[config.mk]
export PLATFORM = asap7
export DESIGN_NAME = agc_arith_unit_flat
export DESIGN_NICKNAME = d
export VERILOG_FILES = /design/src/rtl/agc_arith_if.sv /design/src/rtl/agc_arith_unit.sv /design/src/flat_wrapper.sv
export SDC_FILE = /design/constraint.sdc
export NUM_CORES = 1
export LEC_CHECK = 0
export ABC_CLOCK_PERIOD_IN_PS = 500
export BUFFER_PORTS_ARGS = -buffer_cell BUFx2_ASAP7_75t_R
export CORE_ASPECT_RATIO = 1.2
export CORE_MARGIN = 0.75
export CORE_UTILIZATION = 65
export CORNER = TC
export CTS_CLUSTER_SIZE = 28
export DETAILED_ROUTE_END_ITERATION = 8
export PLACE_DENSITY = 0.88
export SYNTH_ARGS = -nofsm -noshare
export SYNTH_HDL_FRONTEND = slang
export SYNTH_SLANG_ARGS = --single-unit
[constraint.sdc]
# times in ps, capacitances in fF
create_clock -name CLOCK -period 500 [get_ports CLOCK]
set_clock_uncertainty 5 [all_clocks]
set_input_delay 25 -clock CLOCK [delete_from_list [all_inputs] [get_ports CLOCK]]
set_output_delay 25 -clock CLOCK [all_outputs]
set_load 0.5 [all_outputs]
[src/rtl/agc_arith_if.sv]
// Request/result bundle between the control-pulse decoder and agc_arith_unit.
interface agc_arith_if #(
  parameter int WIDTH = 16,
  parameter int CNTW  = 5
);
  logic             req;
  logic [2:0]       op;
  logic [WIDTH-1:0] din;
  logic [CNTW-1:0]  cnt;
  logic             busy;
  logic             done;
  logic [WIDTH-1:0] a;
  logic             ovf;
  logic             eac;

  modport master (
    output req, op, din, cnt,
    input  busy, done, a, ovf, eac
  );

  modport slave (
    input  req, op, din, cnt,
    output busy, done, a, ovf, eac
  );
endinterface

[src/rtl/agc_arith_unit.sv]
// Ones'-complement A-register unit with its own micro-sequencer.
// AGC_EAC_EN: fold end-around carry into sums (else two's-complement wrap).
module agc_arith_unit #(
  parameter int WIDTH = 16,
  parameter int CNTW  = 5
) (
  input logic        CLOCK,
  input logic        rst_,
  input logic        gojam,
  agc_arith_if.slave bus
);

  typedef enum logic [2:0] {
    IDLE,
    XY,
    SUM,
    SHIFT,
    DONE
  } state_t;

  localparam logic [2:0] OP_LOAD = 3'd0;
  localparam logic [2:0] OP_ADD  = 3'd1;
  localparam logic [2:0] OP_SUB  = 3'd2;
  localparam logic [2:0] OP_INCR = 3'd3;
  localparam logic [2:0] OP_CYR  = 3'd4;
  localparam logic [2:0] OP_CYL  = 3'd5;
  localparam logic [2:0] OP_NOP  = 3'd7;

  state_t           state_q;
  state_t           state_d;
  logic [2:0]       op_q;
  logic [WIDTH-1:0] din_q;
  logic [WIDTH-1:0] x_q;
  logic [WIDTH-1:0] y_q;
  logic [WIDTH-1:0] a_q;
  logic [CNTW-1:0]  ctr_q;
  logic             eac_q;

  logic [WIDTH:0]   raw;
  logic [WIDTH-1:0] sum;
  logic             go_xy;
  logic             go_shift;
  logic             go_done;

  always_comb begin
    raw = {1'b0, x_q} + {1'b0, y_q};
`ifdef AGC_EAC_EN
    sum = raw[WIDTH-1:0]
        + {{(WIDTH-1){1'b0}}, raw[WIDTH]};
`else
    sum = raw[WIDTH-1:0];
`endif
  end

  // Mutually exclusive dispatch of an accepted request
  assign go_xy    = ~bus.op[2];
  assign go_shift = bus.op[2] & (bus.op != OP_NOP)
                  & (bus.cnt != '0);
  assign go_done  = bus.op[2] & ((bus.op == OP_NOP)
                  | (bus.cnt == '0));

  always_ff @(posedge CLOCK or negedge rst_) begin
    if (!rst_) state_q <= IDLE;
    else       state_q <= state_d;
  end

  always_comb begin
    state_d = state_q;
    unique case (state_q)
      IDLE: begin
        if (bus.req) begin
          unique case (1'b1)
            go_xy:    state_d = XY;
            go_shift: state_d = SHIFT;
            go_done:  state_d = DONE;
            default:  state_d = IDLE;
          endcase
        end
      end
      XY:    state_d = SUM;
      SUM:   state_d = DONE;
      SHIFT: if (ctr_q == CNTW'(1)) state_d = DONE;
      DONE:  state_d = IDLE;
      default: state_d = IDLE;
    endcase
    if (gojam) state_d = IDLE;
  end

  always_ff @(posedge CLOCK or negedge rst_) begin
    if (!rst_) begin
      op_q  <= '0;
      din_q <= '0;
      x_q   <= '0;
      y_q   <= '0;
      a_q   <= '0;
      ctr_q <= '0;
      eac_q <= 1'b0;
    end else if (gojam) begin
      a_q   <= '0;
      eac_q <= 1'b0;
      ctr_q <= '0;
    end else begin
      unique case (state_q)
        IDLE: begin
          if (bus.req) begin
            op_q  <= bus.op;
            din_q <= bus.din;
            ctr_q <= bus.cnt;
          end
        end
        XY: begin
          case (op_q)
            OP_LOAD: begin
              x_q <= '0;
              y_q <= din_q;
            end
            OP_ADD: begin
              x_q <= a_q;
              y_q <= din_q;
            end
            OP_SUB: begin
              x_q <= a_q;
              y_q <= ~din_q;
            end
            OP_INCR: begin
              x_q <= a_q;
              y_q <= WIDTH'(1);
            end
            default: ;
          endcase
        end
        SUM: begin
          a_q <= sum;
          // LOAD goes through the adder but must not disturb eac
          if (op_q != OP_LOAD) eac_q <= raw[WIDTH];
        end
        SHIFT: begin
          case (op_q)
            OP_CYR:  a_q <= {a_q[0], a_q[WIDTH-1:1]};
            OP_CYL:  a_q <= {a_q[WIDTH-2:0], a_q[WIDTH-1]};
            default: a_q <= {a_q[WIDTH-1], a_q[WIDTH-1:1]};
          endcase
          ctr_q <= ctr_q - CNTW'(1);
        end
        default: ;
      endcase
    end
  end

  assign bus.busy = (state_q != IDLE);
  assign bus.done = (state_q == DONE);
  assign bus.a    = a_q;
  assign bus.ovf  = a_q[WIDTH-1] ^ a_q[WIDTH-2];
  assign bus.eac  = eac_q;

endmodule

[src/flat_wrapper.sv]
// flat-port wrapper written by rule: the top's interface ports become plain ports
module agc_arith_unit_flat 
#(
  parameter int WIDTH = 16,
  parameter int CNTW  = 5
)
  (CLOCK, rst_, gojam, bus_req, bus_op, bus_din, bus_cnt, bus_busy, bus_done, bus_a, bus_ovf, bus_eac);
  agc_arith_if #(.WIDTH(WIDTH), .CNTW(CNTW)) bus_i ();
  input logic CLOCK;
  input logic rst_;
  input logic gojam;
  input wire logic [$bits(bus_i.req)-1:0] bus_req;
  input wire logic [$bits(bus_i.op)-1:0] bus_op;
  input wire logic [$bits(bus_i.din)-1:0] bus_din;
  input wire logic [$bits(bus_i.cnt)-1:0] bus_cnt;
  output wire logic [$bits(bus_i.busy)-1:0] bus_busy;
  output wire logic [$bits(bus_i.done)-1:0] bus_done;
  output wire logic [$bits(bus_i.a)-1:0] bus_a;
  output wire logic [$bits(bus_i.ovf)-1:0] bus_ovf;
  output wire logic [$bits(bus_i.eac)-1:0] bus_eac;
  assign bus_i.req = bus_req;
  assign bus_i.op = bus_op;
  assign bus_i.din = bus_din;
  assign bus_i.cnt = bus_cnt;
  assign bus_busy = bus_i.busy;
  assign bus_done = bus_i.done;
  assign bus_a = bus_i.a;
  assign bus_ovf = bus_i.ovf;
  assign bus_eac = bus_i.eac;
  agc_arith_unit #(.WIDTH(WIDTH), .CNTW(CNTW)) u_core (.CLOCK(CLOCK), .rst_(rst_), .gojam(gojam), .bus(bus_i));
endmodule
==> results.toml, run 1 <==
[outcome]
status = "finished, violations left"
violations = "negative hold slack"

[finish]
area_growth_pct = 17.2
layout.nets = 684
diodes = 0
drive_above_1_share = 0.354

[worst_setup_path]
path_delay_family = "simple AND/OR/NAND/NOR gates"
rrSetupSlack_ps = 131
cp.required_ps = 545
slowest_stage = "DFFASRHQNx1"
rr_startpoint = "u_core.state_q[1]"
start_kind = "flop"
worstSetupPathType = "reg -> reg"
worstSetupEndpoint = "u_core.state_q[2]"
max_stage_delay_ps = 85
path_cells = "INVx1 -> AND3x1 -> NAND2x1 -> NOR2x1 -> OR3x1 -> INVx1"
arrival_ps = 413
crit_buf_inv = 2
cp.depth = 6
worst-r2r-cell-count = 6
crit_start = "u_core.state_q[1]"
r2r-end = "u_core.state_q[2]"
crit_path_end_kind = "flop"
worstPathMaxFanout = 20
crit_top_cell = "INVx1"

[synthesis]
synth_top_area_share = 0.406
yosysTopAreaCell = "DFFASRHQNx1"
syn_avg_cell_area_um2 = 0.140
synth_area_leaders = "DFFASRHQNx1 (41%), AO21x1 (7.9%), OA211x2 (4.9%)"
ys_warn_count = 1
ys_seq_area_frac = 0.406
synth_cell_type_count = 31
synthFlopType = "DFFASRHQNx1"
async_reset_ff_frac = 1.00
yosys_register_bits = 76
syn-cell-area_um2 = 71.0
syn_inst = 506

[routing]
drt-initial-drc-count = 134
dr_wl_m3_um = 738
drt-total-wl_mm = 1.36
num_vias = 5310
m2_length_um = 433
dr.pass1.iters = 4
drc = 0
ant_nets = 0
avgRoutedWirePerCell_um = 1.83
post_drt_via_cell_ratio = 7.15
wl_m4_um = 156

[timing]
slew_violations = 0
min_period_ps = 369
setup_violations = 0
hold_viol = 2
hold_ws_ps = -1.09
worst-slew-pin-transition_ps = 246
maxClockFrequency_ghz = 2.71
max_slew_margin = 0.231
rsz0062_at_grt = "false"
fin_crit_sh = 0.738
finalSetupTns_ps = 0

[floorplanning]
fp.dieH_um = 12.9
ios = 48
coreArea_um2 = 108
die_w_um = 11.0
rows = 42
start_util = 0.659
die_area_um2 = 143

[clock_network]
cts.path.max_buffers = 2
cts_buffers = 9
cts_hold_buf = 42
cts-root-buf = "BUFx4"
ctsResizeCount = 0
tritoncts = "built"
cts_setup_buffers = 0
clkSinkCount = 76
insertion_delay_ps = 63
clkTransAtPathRegs_ps = 24
cts_max_level = 3

[placed_design]
io_buffers = 47
dp_hpwl_um = 977
gp_congestion = 0.584

[pwr]
total_leakage_power_nw = 58.9
vdd_drop_max_uv = 6800
power_density_nw_per_um2 = 12400
p_total_mw = 1.03

[global_route]
track_usage = 0.120
grt_max_degree = 54
grt_pass1_wl_mm = 2.21
overflow = 0
grt_pass1_vias = 4890

[min_path]
min_path_type = "in -> async"

[run]
maxCapViolCount = 0
through the flow:
stage          worst slack [ps]  hold slack, ps  area, µm²  std cells   util
2_1_floorplan               167           -1.16       74.3        581      -
3_3_place_gp                149            44.6       78.3        685  0.726
3_5_place_dp                141            44.8       78.3        685  0.726
4_1_cts                     139           0.799       83.2        742  0.772
5_1_grt                     125            1.31       83.3        743  0.772
6_report                    131           -1.09       83.3        743  0.772
power by group:
part	internal (mW)	switching, mW	total, mW
Sequential	0.243	0.103	0.346
Clock	0.0657	0.0612	0.127
Combinational	0.329	0.231	0.560
layout by cell type (no fill, tap or decap), types with 3 or more instances in the layout:
cell type / synthesis / routed
AND2x2: 21 / 21
AND3x1: 16 / 16
AO21x1: 64 / 64
AO32x1: 6 / 6
AOI21x1: 18 / 18
BUFx10: 0 / 3
BUFx2: 31 / 90
BUFx3: 0 / 4
BUFx4: 0 / 9
DFFASRHQNx1: 76 / 76
INVx1: 38 / 38
MAJx2: 13 / 13
NAND2x1: 31 / 31
NOR2x1: 24 / 24
OA211x2: 30 / 30
OA21x2: 11 / 11
OAI21x1: 27 / 27
OAI22x1: 9 / 9
OR2x2: 16 / 16
OR3x1: 28 / 28
OR5x1: 3 / 3
TIEHIx1: 1 / 76
XNOR2x1: 3 / 3
XNOR2x2: 20 / 20
XOR2x2: 8 / 8
how the worst min path moves through the flow:
stage	to	slack (ps)	cells after the start	from
3_3_place_gp	u_core.din_q[11]	45	2	bus_din[11]
2_1_floorplan	u_core.bus.a[0]	-1	0	rst_
4_1_cts	u_core.ctr_q[1]	0.8	3	bus_cnt[1]
6_report	u_core.y_q[11]	-1	1	rst_
5_1_grt	u_core.bus.a[11]	1	4	gojam
3_5_place_dp	u_core.din_q[12]	45	2	bus_din[12]
cell families after synthesis:
kind of cell,Yosys count,share of synthesized area
and+or+nand+nor,143,0.179
xor gates and xnor gates,31,0.0706
other,1,0.000616
DFF,76,0.406
buffers and inverters,69,0.0552
AOI/OAI and AO/OA,172,0.262
adders and majority gates,14,0.0269
state kept, by name, indices dropped and copies added, names as in the netlist:
signal          flops
u_core.y_q         16
u_core.ctr_q        5
u_core.bus.eac      1
u_core.bus.a       16
u_core.din_q       16
u_core.op_q         3
u_core.x_q         16
u_core.state_q      3
per-layer routing:
layer | up-vias | share of wire | track usage
M6 | 0 | 0 | 0
M4 | 41 | 0.11 | 0.0311
M1 | 1974 | - | -
M3 | 371 | 0.54 | 0.266
M2 | 2924 | 0.32 | 0.255
M7 | - | 0 | 0
M5 | 0 | 0.024 | 0.0314
final cells by class:
class / count / area [µm²]
multi-input cells: 360 / 38.2
clock inverters: 2 / 0.160
inverters: 38 / 1.66
clock buffers: 13 / 1.71
well taps: 84 / 2.45
flip-flops and latches: 76 / 28.8
fillers: 516 / 24.5
repair buffers: 94 / 6.91
tie cells: 76 / 3.32
Yosys cell counts, drive strengths merged, types with 2 or more instances:
cell and n:
AND2 21, AND3 16, AND5 2, AO21 65, AO22 2, AO32 6, AOI21 18, BUF 31
DFFASRHQN 76, INV 38, MAJ 13, NAND2 31, NOR2 24, OA21 11, OA211 30, OAI21 27
OAI22 9, OR2 16, OR3 28, OR4 2, OR5 3, XNOR2 23, XOR2 8
Power figures use the tool's default switching activity.
==> inputs of run 2 (changes only) <==
--- a/config.mk
+++ b/config.mk
@@ -5,15 +5,16 @@
 export SDC_FILE = /design/constraint.sdc
 export NUM_CORES = 1
 export LEC_CHECK = 0
-export ABC_CLOCK_PERIOD_IN_PS = 500
+export ABC_AREA = 1
+export ABC_CLOCK_PERIOD_IN_PS = 370
 export BUFFER_PORTS_ARGS = -buffer_cell BUFx2_ASAP7_75t_R
 export CORE_ASPECT_RATIO = 1.2
 export CORE_MARGIN = 0.75
-export CORE_UTILIZATION = 65
+export CORE_UTILIZATION = 61
 export CORNER = TC
 export CTS_CLUSTER_SIZE = 28
 export DETAILED_ROUTE_END_ITERATION = 8
-export PLACE_DENSITY = 0.88
+export PLACE_DENSITY = 0.83
 export SYNTH_ARGS = -nofsm -noshare
 export SYNTH_HDL_FRONTEND = slang
 export SYNTH_SLANG_ARGS = --single-unit
==> constraint.sdc (replaced) <==
# times in ps, capacitances in fF
create_clock -name CLOCK -period 370 [get_ports CLOCK]
set_clock_uncertainty 5 [all_clocks]
set_input_delay 18.5 -clock CLOCK [delete_from_list [all_inputs] [get_ports CLOCK]]
set_output_delay 18.5 -clock CLOCK [all_outputs]
set_load 0.5 [all_outputs]
==> run 2 against run 1 <==
- the run now ends clean
- design area grew 10%
- cell count grew 18%
- utilization shrank 3.5 points
- die area grew 14%
- combinational power grew 0.9%
- register-to-register slack lost 74 ps
- clock power grew 33%
- non-clock buffer count grew 23
- first-iteration DRC count shrank 19%
- sequential power grew 7.8%
==> results.toml, run 2 <==
[outcome]
status = "finished, final reports clean"

[worst_setup_path]
rr_startpoint = "u_core.y_q[0]"
worstPathMaxFanout = 3
crit_path_end_kind = "flop"
worst-r2r-cell-count = 10
start_kind = "flop"
worstSetupPathType = "reg -> reg"
r2r-end = "u_core.bus.a[8]"
cp.required_ps = 412
arrival_ps = 355
rrSetupSlack_ps = 57

[finish]
layout_commonest_cell = "BUFx2"
fin_area_um2 = 91.9
layout.nets = 810
diodes = 0
final_cell_mix = "BUFx2 (109), INVx1 (79), DFFASRHQNx1 (76), TIEHIx1 (76), AO21x1 (74)"
fin_util = 0.738
area_growth_pct = 18.3
drive_above_1_share = 0.293
final_cells = 876

[placed_design]
dp_hpwl_mm = 1.19
io_buffers = 47
gp_congestion = 0.587
place_area_um2 = 85.6
dp_cells = 798
place_ws_ps = 54.9

[timing]
worst-slew-pin-transition_ps = 237
setup_slack_ps = 57.4
min_period_ps = 313
rsz0062_at_grt = "false"
slew_violations = 0
max_slew_margin = 0.259
hold_ws_ps = 1.10
maxClockFrequency_ghz = 3.20
setup_violations = 0
fin_crit_sh = 0.845
finalSetupTns_ps = 0
hold_viol = 0

[global_route]
busiest_layer = "M3"
track_usage = 0.126
m2_usage = 0.262
grtUsagem4 = 0.0211
grt_pass1_wl_mm = 2.62
grt_pass1_vias = 5524
overflow = 0
grt_max_degree = 77
gr-usage-m3 = 0.291

[pwr]
total_leakage_power_nw = 68.1
p_total_mw = 1.11
power_density_nw_per_um2 = 12000
vdd_drop_max_uv = 4100

[clock_network]
clkSinkCount = 76
cts.path.max_buffers = 2
cts_max_level = 3
cts_setup_buffers = 0
tritoncts = "built"
cts-root-buf = "BUFx4"
cts_buffers = 9
insertion_delay_ps = 65
clkTransAtPathRegs_ps = 26

[synthesis]
synth_top_area_share = 0.371
syn_avg_cell_area_um2 = 0.129
async_reset_ff_frac = 1.00
synth_cell_type_count = 40
synthFlopType = "DFFASRHQNx1"
ys_warn_count = 1
syn_inst = 600
synth_common_cells = "INVx1 (79), DFFASRHQNx1 (76), AO21x1 (74)"
syn-cell-area_um2 = 77.7
ys_seq_area_frac = 0.371
yosysMostFrequentCell = "INVx1"
yosys_register_bits = 76
synth_area_leaders = "DFFASRHQNx1 (37%), AO21x1 (8.3%), AOI21x1 (5.7%)"
yosysTopAreaCell = "DFFASRHQNx1"

[floorplanning]
die_area_um2 = 164
coreArea_um2 = 125
die_w_um = 11.8
rows = 45
ios = 48
fp.dieH_um = 13.9
start_util = 0.623

[routing]
post_drt_via_cell_ratio = 6.75
drt-initial-drc-count = 108
num_vias = 5912
drt-total-wl_mm = 1.65
ant_nets = 0
avgRoutedWirePerCell_um = 1.88
dr.pass1.iters = 4
drc = 0

[run]
maxCapViolCount = 0

[min_path]
min_path_type = "in -> async"
[run 2: cell types whose count changed in the layout (fill, tap and decap cells not counted), moves of 15 or more]
cell     before  now
INVx1        38   79
OA211x2      30    1
NOR2x1       24   50
AOI21x1      18   38
BUFx2        90  109
NAND2x1      31   49
OR2x2        16    1
[run 2: metal layers]
layer / wire [µm] / vias to the layer above
M1: - / 2243
M2: 520 / 3243
M3: 945 / 378
M4: 137 / 48
M5: 42 / 0
M6: 0 / 0
M7: 0 / -
[run 2: how the worst max path moves through the flow]
stage                            endpoint  slack (ps)     startpoint  cells after the start
final                     u_core.bus.a[8]          57  u_core.y_q[0]                     10
after global routing      u_core.bus.a[8]          42  u_core.y_q[0]                     10
after CTS                 u_core.bus.a[8]          57  u_core.y_q[0]                     10
after detailed placement  u_core.bus.a[8]          55  u_core.y_q[0]                     10
after global placement    u_core.bus.a[8]          61  u_core.y_q[0]                     10
after floorplan           u_core.bus.a[8]          70  u_core.y_q[0]                     10
[run 2: power by group]
group,leakage (nW),internal (mW),switching (mW)
Clock,2.25,0.0765,0.0929
Combinational,53.9,0.259,0.306
Sequential,12.0,0.285,0.0884
Total,68.1,0.620,0.487
[run 2: area by class of cell]
class / count / area, µm²
repair buffers: 117 / 8.65
inverters: 91 / 4.29
multi-input cells: 410 / 42.4
well taps: 90 / 2.62
fillers: 630 / 32.7
flip-flops and latches: 76 / 28.8
tie cells: 76 / 3.32
clock inverters: 4 / 0.379
clock buffers: 12 / 1.44
[run 2: kinds of logic after synthesis]
kind of cell,count (synthesis),synth area share
XOR/XNOR,28,0.0589
other,1,0.000563
AND/OR/NAND/NOR,190,0.226
flip-flops,76,0.371
adder cells (fa/ha/maj),2,0.00432
buffers and inverters,113,0.0826
AO/OA/AOI/OAI,190,0.257
[run 2: worst max-delay path: stages, from the launching register on]
cell and delay [ps]:
DFFASRHQNx1 78, NOR2x2 25, FAx1 24, INVx1 18
NAND2x1 24, OAI21x1 20, NAND2x1 23, AND3x1 30
NOR2x1 11, AO21x1 28, OAI21x1 8
[run 2: timing repair]
item | CTS | global route
gates resized for setup | 0 | 0
hold endpoints to repair | 29 | 2
hold buffers | 60 | 2
==> inputs of run 3 (changes only) <==
--- a/config.mk
+++ b/config.mk
@@ -6,7 +6,7 @@
 export NUM_CORES = 1
 export LEC_CHECK = 0
 export ABC_AREA = 1
-export ABC_CLOCK_PERIOD_IN_PS = 370
+export ABC_CLOCK_PERIOD_IN_PS = 324
 export BUFFER_PORTS_ARGS = -buffer_cell BUFx2_ASAP7_75t_R
 export CORE_ASPECT_RATIO = 1.2
 export CORE_MARGIN = 0.75
==> constraint.sdc (replaced) <==
# times in ps, capacitances in fF
create_clock -name CLOCK -period 324 [get_ports CLOCK]
set_clock_uncertainty 5 [all_clocks]
set_input_delay 16.2 -clock CLOCK [delete_from_list [all_inputs] [get_ports CLOCK]]
set_output_delay 16.2 -clock CLOCK [all_outputs]
set_load 0.5 [all_outputs]
==> run 3 against run 2 <==
- the run now ends with negative hold slack unresolved
- design area is 0.87% higher
- power is 14% higher
- sequential power is 14% higher
- combinational power is 17% higher
- flip-flop and latch count stayed put
- die area stayed put
- routed wire length is 1.0% lower
- count of clock-buffer cells in the layout is 2 lower
- critical path depth stayed put
- utilization is 0.64 points higher
- register-to-register slack worse by 39 ps
- worst setup slack worse by 39 ps
- critical endpoint unchanged
- largest power group unchanged
==> results.toml, run 3 (synthesized netlist as in run 2, its figures left out) <==
[clock_network]
clkSinkCount = 76
cts.path.max_buffers = 2
cts_max_level = 3
cts-root-buf = "BUFx4"
cts_buffers = 9
cts_setup_buffers = 0
ctsResizeCount = 0
insertion_delay_ps = 65
clkTransAtPathRegs_ps = 26
tritoncts = "built"

[routing]
dr.pass1.iters = 4
dr_wl_m3_um = 931
avgRoutedWirePerCell_um = 1.84
m2_length_um = 510
wl_m4_um = 153
num_vias = 5927
post_drt_via_cell_ratio = 6.68
ant_nets = 0
drc = 0
drt-total-wl_mm = 1.63
drt-initial-drc-count = 98

[floorplanning]
die_area_um2 = 164
ios = 48
start_util = 0.623
fp.dieH_um = 13.9
die_w_um = 11.8
rows = 45
coreArea_um2 = 125

[timing]
worst-slew-pin-transition_ps = 131
fin_crit_sh = 0.945
setup_violations = 0
slew_violations = 0
min_period_ps = 306
finalSetupTns_ps = 0
maxClockFrequency_ghz = 3.27
rsz0062_at_grt = "false"
hold_viol = 4
max_slew_margin = 0.591
hold_ws_ps = -2.54
setup_slack_ps = 17.9

[pwr]
vdd_drop_max_uv = 5530
power_density_nw_per_um2 = 13600
total_leakage_power_nw = 69.1

[global_route]
grt_pass1_wl_mm = 2.66
track_usage = 0.127
grt_max_degree = 49
grt_pass1_vias = 5651
overflow = 0

[finish]
fillers = 621
drive_above_1_share = 0.302
diodes = 0
area_growth_pct = 19.4
layout_commonest_cell = "BUFx2"
final_cell_mix = "BUFx2 (114), INVx1 (79), DFFASRHQNx1 (76), TIEHIx1 (76), AO21x1 (74)"
layout.nets = 821

[min_path]
min_path_type = "in -> async"

[worst_setup_path]
worst-r2r-cell-count = 10
crit_path_end_kind = "flop"
worstSetupPathType = "reg -> reg"
arrival_ps = 347
worstPathMaxFanout = 3
cp.required_ps = 365
start_kind = "flop"

[run]
maxCapViolCount = 0

[placed_design]
io_buffers = 47
place_ws_ps = 19.1
gp_congestion = 0.599
dp_hpwl_mm = 1.21

[outcome]
violations = "negative hold slack"
status = "finished, violations left"
run 3: cell types whose count changed in the layout (fill, tap and decap cells not counted), moves of 2 or more:
cell	before	now
BUFx2	109	114
BUFx3	8	13
INVx5	0	3
BUFx8	3	1
INVx4	4	2
run 3: path summary, 6_finish.rpt:
check                                 from               to  slack (ps)
min reg2reg                u_core.bus.a[8]  u_core.bus.a[8]          53
max                          u_core.y_q[0]  u_core.bus.a[8]          18
max in group asynchronous             rst_   u_core.bus.eac         261
min in group CLOCK              bus_cnt[3]  u_core.ctr_q[3]           4
min                                   rst_  u_core.din_q[8]          -3
max reg2reg                  u_core.y_q[0]  u_core.bus.a[8]          18
run 3: layout make-up:
class	count	area, µm²	share of cell area
Timing Repair Buffer	128	9.59	0.103
Tap cell	90	2.62	0.0283
Clock buffer	10	1.09	0.0118
Multi-Input combinational cell	410	42.4	0.457
Tie cell	76	3.32	0.0358
Clock inverter	6	0.583	0.00629
Inverter	91	4.29	0.0462
Sequential cell	76	28.8	0.311
run 3: metal layers:
layer / GRT usage / vias up / part of all wire
M4: 0.0238 / 43 / 0.094
M5: 0.0232 / 0 / 0.020
M2: 0.272 / 3241 / 0.31
M6: 0 / 0 / 0
M1: - / 2265 / -
M7: 0 / - / 0
M3: 0.291 / 378 / 0.57
run 3: per-stage QoR:
step / utilization / std cells / total power [mW] / cell area, µm²
detailed placement: 0.691 / 804 / 1.05 / 86.2
global placement: 0.691 / 804 / 1.04 / 86.2
floorplan: - / 675 / 0.958 / 81.0
CTS: 0.743 / 886 / 1.26 / 92.7
finish: 0.744 / 887 / 1.26 / 92.7
global route: 0.744 / 887 / 1.31 / 92.7
run 3: repair_timing:
action                     CTS  global route
setup endpoints to repair    0             0
hold endpoints to repair    57             1
hold buffers                66             1
run 3: power breakdown:
group | internal [mW] | switching (mW) | leakage (nW)
clock network | 0.0711 | 0.110 | 2.03
logic | 0.306 | 0.354 | 55.1
registers | 0.325 | 0.0990 | 12.0
run 3: critical path, stage by stage, from the launching register on:
cell and delay (ps):
DFFASRHQNx1 72, NOR2x2 23, FAx1 25, INVx1 19, NAND2x1 25, OAI21x1 20
NAND2x1 23, AND3x1 30, NOR2x1 10, AO21x1 26, OAI21x1 9
